--- config.mk ---
export PLATFORM = asap7
export DESIGN_NAME = scan_sequencer
export DESIGN_NICKNAME = d
export VERILOG_FILES = /design/src/rtl/scan_pkg.sv /design/src/rtl/next_enabled_ch.sv /design/src/rtl/scan_sequencer.sv
export SDC_FILE = /design/constraint.sdc
export NUM_CORES = 1
export LEC_CHECK = 0
export BUFFER_PORTS_ARGS = -buffer_cell BUFx2_ASAP7_75t_R
export CORE_ASPECT_RATIO = 0.5
export CORE_UTILIZATION = 55
export CORNER = BC
export CTS_BUF_LIST = BUFx8_ASAP7_75t_R
export DETAILED_ROUTE_END_ITERATION = 12
export PLACE_DENSITY = 0.81
export SETUP_SLACK_MARGIN = 40.0
export SYNTH_ARGS = -nofsm -noshare
export SYNTH_HDL_FRONTEND = slang
export SYNTH_SLANG_ARGS = --single-unit
--- constraint.sdc ---
# times in ps, capacitances in fF
create_clock -name clk -period 460 [get_ports clk]
set_clock_uncertainty 10 [all_clocks]
set_input_delay 69 -clock clk [delete_from_list [all_inputs] [get_ports clk]]
set_output_delay 69 -clock clk [all_outputs]
set_load 2 [all_outputs]
--- src/rtl/scan_pkg.sv ---
// rtl/scan_pkg.sv - shared constants, state type and channel helper for the scan sequencer
package scan_pkg;

  localparam int N_CH  = 16;
  localparam int SEL_W = 4;
  localparam logic [SEL_W-1:0] LAST_IDX = SEL_W'(N_CH - 1);

  typedef enum logic {
    IDLE = 1'b0,
    SCAN = 1'b1
  } state_t;

  // True when no enabled channel sits above ch, i.e. ch closes the pass.
  function automatic logic is_last(input logic [N_CH-1:0] mask, input logic [SEL_W-1:0] ch);
    logic [N_CH-1:0] above;
    above = (mask >> ch) >> 1;
    return above == '0;
  endfunction

endpackage

--- src/rtl/next_enabled_ch.sv ---
// rtl/next_enabled_ch.sv - rotating priority search for the next enabled channel after cur
module next_enabled_ch
  import scan_pkg::*;
(
  input  logic [N_CH-1:0]  mask,
  input  logic [SEL_W-1:0] cur,
  output logic [SEL_W-1:0] nxt,
  output logic             wrapped
);

  logic [SEL_W-1:0] idx;
  logic             found;

  // Candidates cur+1 .. cur+16 modulo 16; the last candidate is cur itself.
  always_comb begin
    nxt   = cur;
    found = 1'b0;
    idx   = '0;
    for (int i = 1; i <= N_CH; i++) begin
      idx = cur + SEL_W'(i);
      if (!found && mask[idx]) begin
        nxt   = idx;
        found = 1'b1;
      end
    end
  end

  assign wrapped = (nxt <= cur);

endmodule

--- src/rtl/scan_sequencer.sv ---
// rtl/scan_sequencer.sv - masked channel scanner with programmable dwell and single/continuous passes
module scan_sequencer
  import scan_pkg::*;
#(
  parameter int DWELL_W = 8
) (
  input  logic               clk,
  input  logic               rst,
  input  logic               start,
  input  logic               stop,
  input  logic               continuous,
  input  logic [N_CH-1:0]    ch_mask,
  input  logic [DWELL_W-1:0] dwell,
  output logic [SEL_W-1:0]   sel,
  output logic               sel_valid,
  output logic               busy,
  output logic               pass_done
);

  state_t             state;
  logic [N_CH-1:0]    mask_q;
  logic               cont_q;
  logic [DWELL_W-1:0] dwell_q;
  logic [DWELL_W-1:0] cnt;
  logic [DWELL_W-1:0] cnt_inc;
  logic               expire;
  logic [SEL_W-1:0]   first_ch;
  logic [SEL_W-1:0]   next_ch;
  logic               next_wrap;
  logic               first_wrap_unused;

  assign cnt_inc = cnt + 1'b1;
  assign expire  = (cnt == dwell_q);

  next_enabled_ch u_first (
    .mask    (ch_mask),
    .cur     (LAST_IDX),
    .nxt     (first_ch),
    .wrapped (first_wrap_unused)
  );

  next_enabled_ch u_next (
    .mask    (mask_q),
    .cur     (sel),
    .nxt     (next_ch),
    .wrapped (next_wrap)
  );

  // pass_done is registered, so it is raised one cycle ahead: whenever the
  // upcoming cycle will be the expiry cycle of the pass's final channel.
  always_ff @(posedge clk) begin
    if (rst) begin
      state     <= IDLE;
      sel       <= '0;
      sel_valid <= 1'b0;
      busy      <= 1'b0;
      pass_done <= 1'b0;
      cnt       <= '0;
      mask_q    <= '0;
      cont_q    <= 1'b0;
      dwell_q   <= '0;
    end else begin
      case (state)
        IDLE: begin
          if (start && !stop && ch_mask != '0) begin
            state     <= SCAN;
            mask_q    <= ch_mask;
            cont_q    <= continuous;
            dwell_q   <= dwell;
            sel       <= first_ch;
            cnt       <= '0;
            sel_valid <= 1'b1;
            busy      <= 1'b1;
            pass_done <= (dwell == '0) && is_last(ch_mask, first_ch);
          end
        end
        SCAN: begin
          if (stop || (expire && next_wrap && !cont_q)) begin
            state     <= IDLE;
            sel       <= '0;
            sel_valid <= 1'b0;
            busy      <= 1'b0;
            pass_done <= 1'b0;
            cnt       <= '0;
          end else if (!expire) begin
            cnt       <= cnt_inc;
            pass_done <= (cnt_inc == dwell_q) && is_last(mask_q, sel);
          end else begin
            sel       <= next_ch;
            cnt       <= '0;
            pass_done <= (dwell_q == '0) && is_last(mask_q, next_ch);
          end
        end
        default: state <= IDLE;
      endcase
    end
  end

endmodule

### After elaboration in Yosys (flattened, before gate mapping)

Cells that the tools add are included.

| operators by class | value |
|---|---|
| add/subtract/negate cells | 16 |
| bitwise operators | 1 |
| reduce and logical (&&, ||, !) cells | 79 |
| mux-type cells | 112 |
| eq/ne operators | 5 |
| shifts and indexed selects | 3 |
| magnitude comparators | 17 |

Operators by type and width:

| cell | number |
|---|---|
| $mux W4 | 35 |
| $lt A4 B5 Y1 const B | 16 |
| $bmux W1 S4 | 16 |
| $mux W1 | 53 |
| $logic_not A16 Y1 | 3 |
| $shr A16 B4 Y16 | 3 |
| $logic_and A1 B1 Y1 | 37 |
| $add A4 B4 Y4 const B | 8 |
| $logic_not A1 Y1 | 32 |
| $mux W8 | 3 |
| $add A4 B3 Y4 const B | 4 |
| $eq A8 B8 Y1 | 2 |
| $logic_not A8 Y1 | 2 |
| $pmux W8 S2 | 1 |
| $reduce_bool A16 Y1 | 1 |
| $add A4 B2 Y4 const B | 2 |
| $add A8 B1 Y8 const B | 1 |
| $pmux W4 S2 | 1 |
| $pmux W1 S2 | 3 |
| $reduce_and A2 Y1 | 3 |
| $add A4 B1 Y4 const B | 1 |
| $le A4 B4 Y1 | 1 |
| $ne A3 B1 Y1 const B | 1 |
| $ne A2 B1 Y1 const B | 1 |
| 3 further kinds | 3 |

| word-level totals | value |
|---|---|
| logic and storage cells | 241 |
| bits of input ports | 29 |
| bits in registers | 40 |
| output and inout port bits | 7 |

### Depth between registers and ports, before layout

| depth | value |
|---|---|
| depth after elaboration | 55 |
| gate-level depth with buffers | 19 |
| mapped depth without buffers | 14 |

### Hierarchy

From an unflattened synthesis, not the netlist that was laid out.

| unflattened totals | value |
|---|---|
| cells, all modules | 1010 |
| area total of the unflattened synthesis | 111.318 um^2 |

By module, submodules not included:

| module | instances | cells each | area an instance (um^2) | seq. area each (um^2) |
|---|---|---|---|---|
| scan_sequencer | 1 | 322 | 38.506 | 11.664 |
| next_enabled_ch at u_next | 1 | 353 | 37.310 | 0.000 |
| next_enabled_ch at u_first | 1 | 335 | 35.502 | 0.000 |

### Worst setup path before layout

Ideal clock, no wire load.

| path | value |
|---|---|
| kind | register -> register |
| start | reg sel[2] |
| end | reg pass_done |
| setup time | 14.5 ps |
| period minus slack after synthesis | 426.2 ps |
| cell stages (with the launch flop) | 17 |
| setup slack | 33.8 ps |
| arrival time | 401.7 ps |
| buffers on the path | 3 |
| data required time | 435.5 ps |
| path through | DFFHQNx1 > BUFx2 > AND2x2 > AO32x1 > BUFx2 > OA21x2 > OR4x1 > OR4x2 > OA211x2 > OR3x1 > AO211x2 > OA211x2 > BUFx6f > AO221x1 > OR4x1 > AO21x1 > AOI211x1 |

| on the way | value |
|---|---|
| word-level cells in the longest chain between the ends | 55 |
| elaborated cells on any way between the ends | 121 |
| those cells by class | add/sub: 15; order compare: 1; shift: 2; mux: 66; reduce/logical: 37 |

Ends and longest elaborated chain:

| item | line | text |
|---|---|---|
| start: declaration | scan_sequencer.sv:14 | `output logic [SEL_W-1:0] sel,` |
| start signal: assignment | scan_sequencer.sv:70 | `sel <= first_ch;` |
| start signal: assignment | scan_sequencer.sv:89 | `sel <= next_ch;` |
| $add A4 B1 Y4 | next_enabled_ch.sv:20 | `idx = cur + SEL_W'(i);` |
| $bmux W1 S4 | next_enabled_ch.sv:21 | `if (!found && mask[idx]) begin` |
| $mux W1 (implied by the code) | next_enabled_ch.sv:21 |  |
| $mux W1 | next_enabled_ch.sv:21 |  |
| $logic_not A1 Y1 | next_enabled_ch.sv:21 |  |
| $logic_and A1 B1 Y1 | next_enabled_ch.sv:21 |  |
| $mux W1 | next_enabled_ch.sv:21 |  |
| $logic_not A1 Y1 | next_enabled_ch.sv:21 |  |
| (+39 left out) | n/a |  |
| $logic_and A1 B1 Y1 | next_enabled_ch.sv:21 |  |
| $mux W4 | next_enabled_ch.sv:21 |  |
| $shr A16 B4 Y16 or $le A4 B4 Y1 (tied branches) | scan_pkg.sv:16, next_enabled_ch.sv:28 |  |
| $logic_not A16 Y1 or $logic_and A1 B1 Y1 (tied branches) | scan_pkg.sv:17, scan_sequencer.sv:78 |  |
| $logic_and A1 B1 Y1 (on tied branches) | scan_sequencer.sv:91, scan_sequencer.sv:78 |  |
| $mux W1 or $logic_or A1 B1 Y1 (tied branches) | scan_sequencer.sv:85, scan_sequencer.sv:78 |  |
| $mux W1 (*) | scan_sequencer.sv:78 | `if (stop \|\| (expire && next_wrap && !cont_q)) begin` |
| $pmux W1 S2 (*) | scan_sequencer.sv:63 | `case (state)` |
| end signal: assignment | scan_sequencer.sv:74 | `pass_done <= (dwell == '0) && is_last(ch_mask, first_ch);` |
| end signal: assignment | scan_sequencer.sv:87 | `pass_done <= (cnt_inc == dwell_q) && is_last(mask_q, sel);` |
| end signal: assignment | scan_sequencer.sv:91 | `pass_done <= (dwell_q == '0) && is_last(mask_q, next_ch);` |
| end: declaration | scan_sequencer.sv:17 | `output logic pass_done` |

Every way passes the cells marked *; elsewhere a longest branch is shown, timed or not. The select of a mux whose other input is x is not followed.
A chain may end at the register's enable or synchronous reset.

### Final worst setup path

| path | value |
|---|---|
| start | reg sel[0] |
| end | reg pass_done |

Same word-level chain as after synthesis.

==> impl_metrics.yaml <==
status:
  outcome: "finished clean"
worst_hold_path:
  min_from: "rst"
  hold_depth: 2
  worstHoldPathType: "input pin to flip-flop"
  hold_end: "busy"
place:
  placedCellCount: 799
  port_buffers: 35
  gp_congestion: 0.665
  dpl.hpwl_mm: 1.63
flow_run:
  maxCapViolCount: 0
yosys:
  synth_xor_area_frac: 0.0575
  synthArstFlopShare: 0
  syn_area_um2: 80.8
  ys_seq_area_frac: 0.144
  synthAdderAreaFrac: 0
  yosysTopAreaCell: "DFFHQNx1"
  yosysWarnings: 1
  synth_fp_nets: 739
  synth-simple-area-share: 0.338
  synth-seq-cells: 40
  synth-compound-area-share: 0.383
  synthFlopType: "DFFHQNx1"
  synth_comb_area_leader: "compound AO/OA/AOI/OAI gates"
  syn-mean-instance-area_um2: 0.114
  ys_types: 44
  synth.area.top_cells: "DFFHQNx1 14%, OA211x2 9.4%, NAND2x1 8.3%"
  synth_top_area_frac: 0.144
  synthCells: 710
route:
  dr_wl_m4_um: 321
  drt_iter0_drc: 220
  vias_per_cell: 9.03
  top_layer_used: "M5"
  drc_errors: 0
  wl_per_cell_um: 2.54
  via_count: 7724
  wirelength_mm: 2.17
  ant_nets: 0
  wl_m2_um: 714
  firstDrtPassIters: 4
  wl_m3_mm: 1.06
cts:
  cts_root_buffer: "BUFx8"
  h-tree-depth: 2
  cts_buffers: 5
  clock-sinks: 40
  tritoncts: "built"
  cts_max_path_buffers: 2
  clock_latency_ps: 38
  clk_pin_slew_ps: 14
power:
  power_frac_seq: 0.163
  p_switching_mw: 0.416
  swShare: 0.432
  ir_drop_uv: 2680
  p_per_area_mw_per_mm2: 10400
  clkPwrFrac: 0.110
  combPwrFrac: 0.727
  leakagePower_nw: 66.5
  p_int_mw: 0.548
final_layout:
  fill_cells: 657
  final_cell_mix: "71 x NAND2x1, 65 x OA211x2, 65 x BUFx3"
  drive_above_1_share: 0.467
  regArea_um2: 11.7
  fin_cells: 855
  antennaDiodeCount: 0
  final_common_cell: "NAND2x1"
  multiInputGateArea_um2: 64.2
  finalNetCount: 821
  area_delta_synth_final_pct: 14.7
critical_path:
  cp-start-kind: "flip-flop"
  critical_path_arrival_ps: 455
  crit_required_ps: 477
  crit_path_end_kind: "flip-flop"
  critical_path_class: "flip-flop to flip-flop"
  r2r_end: "pass_done"
  reg2reg_slack_ps: 23
  regToRegStartpoint: "sel[0]"
  worst-path-max-fanout: 7
  worstRegToRegCells: 16
global_routing:
  grt_start_max_net_pins: 31
  track_usage: 0.127
  grt_pass1_wl_mm: 3.32
  grt_remaining_overflow: 0
  grt_pass1_vias: 6614
sta:
  hold_viol: 0
  worst_pin_slew_ps: 133
  relSlewSlack: 0.586
  rsz0062_at_grt: "true"
  hold-worst-slack_ps: 31.8
  period_needed_ps: 437
  finalCritPeriodShare: 0.951
  report.final.setup_viol: 0
  slew_viol_final: 0
  max_freq_ghz: 2.29
  setup_tns_ps: 0
die:
  die_w_um: 19.1
  boundaryPins: 36
  rows: 31
  core_region_area_um2: 143
  initial_utilization: 0.564
  dieArea_um2: 202
  die_y_um: 10.6
## repair_timing
item | CTS | global route
gates cloned | 2 | 0
setup buffers | 34 | 12
endpoints found under the hold margin | 0 | 0
hold buffers | 0 | 0
endpoints found under the setup margin | 2 | 1
gates resized for setup | 26 | 10
pin swaps | 34 | 21
## cell families after synthesis
family | count (synthesis)
DFF | 40
xor gates and xnor gates | 29
buffers and inverters | 96
and+or+nand+nor | 288
AOI/OAI and AO/OA | 257
## synthesized netlist by cell type (9+ instances only)
master	instances
NAND2x1	77
OA211x2	65
AO21x1	61
INVx1	49
OR3x1	49
OA21x2	41
DFFHQNx1	40
AND2x2	35
BUFx2	33
AND3x1	30
OR4x1	20
NOR2x1	19
XNOR2x2	19
OR2x2	17
AO211x2	14
OAI21x1	13
AO221x1	12
AOI211x1	11
AND4x1	10
XOR2x2	10
AOI21x1	9
NAND3x1	9
## how the worst max path moves through the flow
stage / cells after the start / from / end / slack, ps
finish: 16 / sel[0] / pass_done / 23
global route: 16 / sel[0] / pass_done / 14
CTS: 17 / sel[0] / pass_done / 29
detailed placement: 14 / sel[0] / pass_done / 4
global placement: 14 / sel[0] / pass_done / 10
floorplan: 17 / sel[0] / pass_done / 36
## critical path, stage by stage, from the launching register on
cell	delay [ps]
DFFHQNx2	57
BUFx12f	22
BUFx12f	15
BUFx6f	14
AO211x2	18
OA211x2	32
OAI21x1	19
AND4x1	33
AND5x2	36
AND3x1	21
OR3x2	18
XNOR2x2	34
AO21x1	19
AO221x1	22
OR4x1	23
AO21x1	18
AOI211x1	11
## registers in the layout (all words and copies together), names as in the netlist
| signal | count |
|---|---|
| mask_q | 16 |
| cnt | 8 |
| dwell_q | 8 |
| sel | 4 |
| busy | 1 |
| cont_q | 1 |
| pass_done | 1 |
| state | 1 |
## power groups by stage
stage | Sequential [mW] | Clock (mW) | Combinational, mW
floorplan | 0.155 | 0 | 0.545
global placement | 0.160 | 0 | 0.607
detailed placement | 0.160 | 0 | 0.611
CTS | 0.157 | 0.107 | 0.665
global route | 0.158 | 0.110 | 0.716
finish | 0.157 | 0.106 | 0.700
## routing by layer
layer	global-route usage	up-vias
M1	-	2818
M2	0.290	4054
M3	0.262	769
M4	0.0293	83
M5	0.0294	0
M6	0	0
M7	0	-
## layout make-up
class	instances	area share
well taps	62	0.0195
multi-input cells	574	0.693
inverters	51	0.0250
clock buffers	5	0.00943
clock inverters	3	0.00299
flip-flops and latches	40	0.126
repair buffers	120	0.125
## through the flow
step / area (um^2) / power (mW) / setup slack [ps] / util
finish: 92.7 / 0.964 / 22.7 / 0.647
global route: 92.7 / 0.984 / 14.0 / 0.647
CTS: 91.1 / 0.928 / 28.8 / 0.636
detailed placement: 85.0 / 0.771 / 4.50 / 0.594
global placement: 85.0 / 0.767 / 9.70 / 0.594
floorplan: 80.9 / 0.700 / 35.8 / -
No activity file was read; power rests on OpenSTA's default activity.
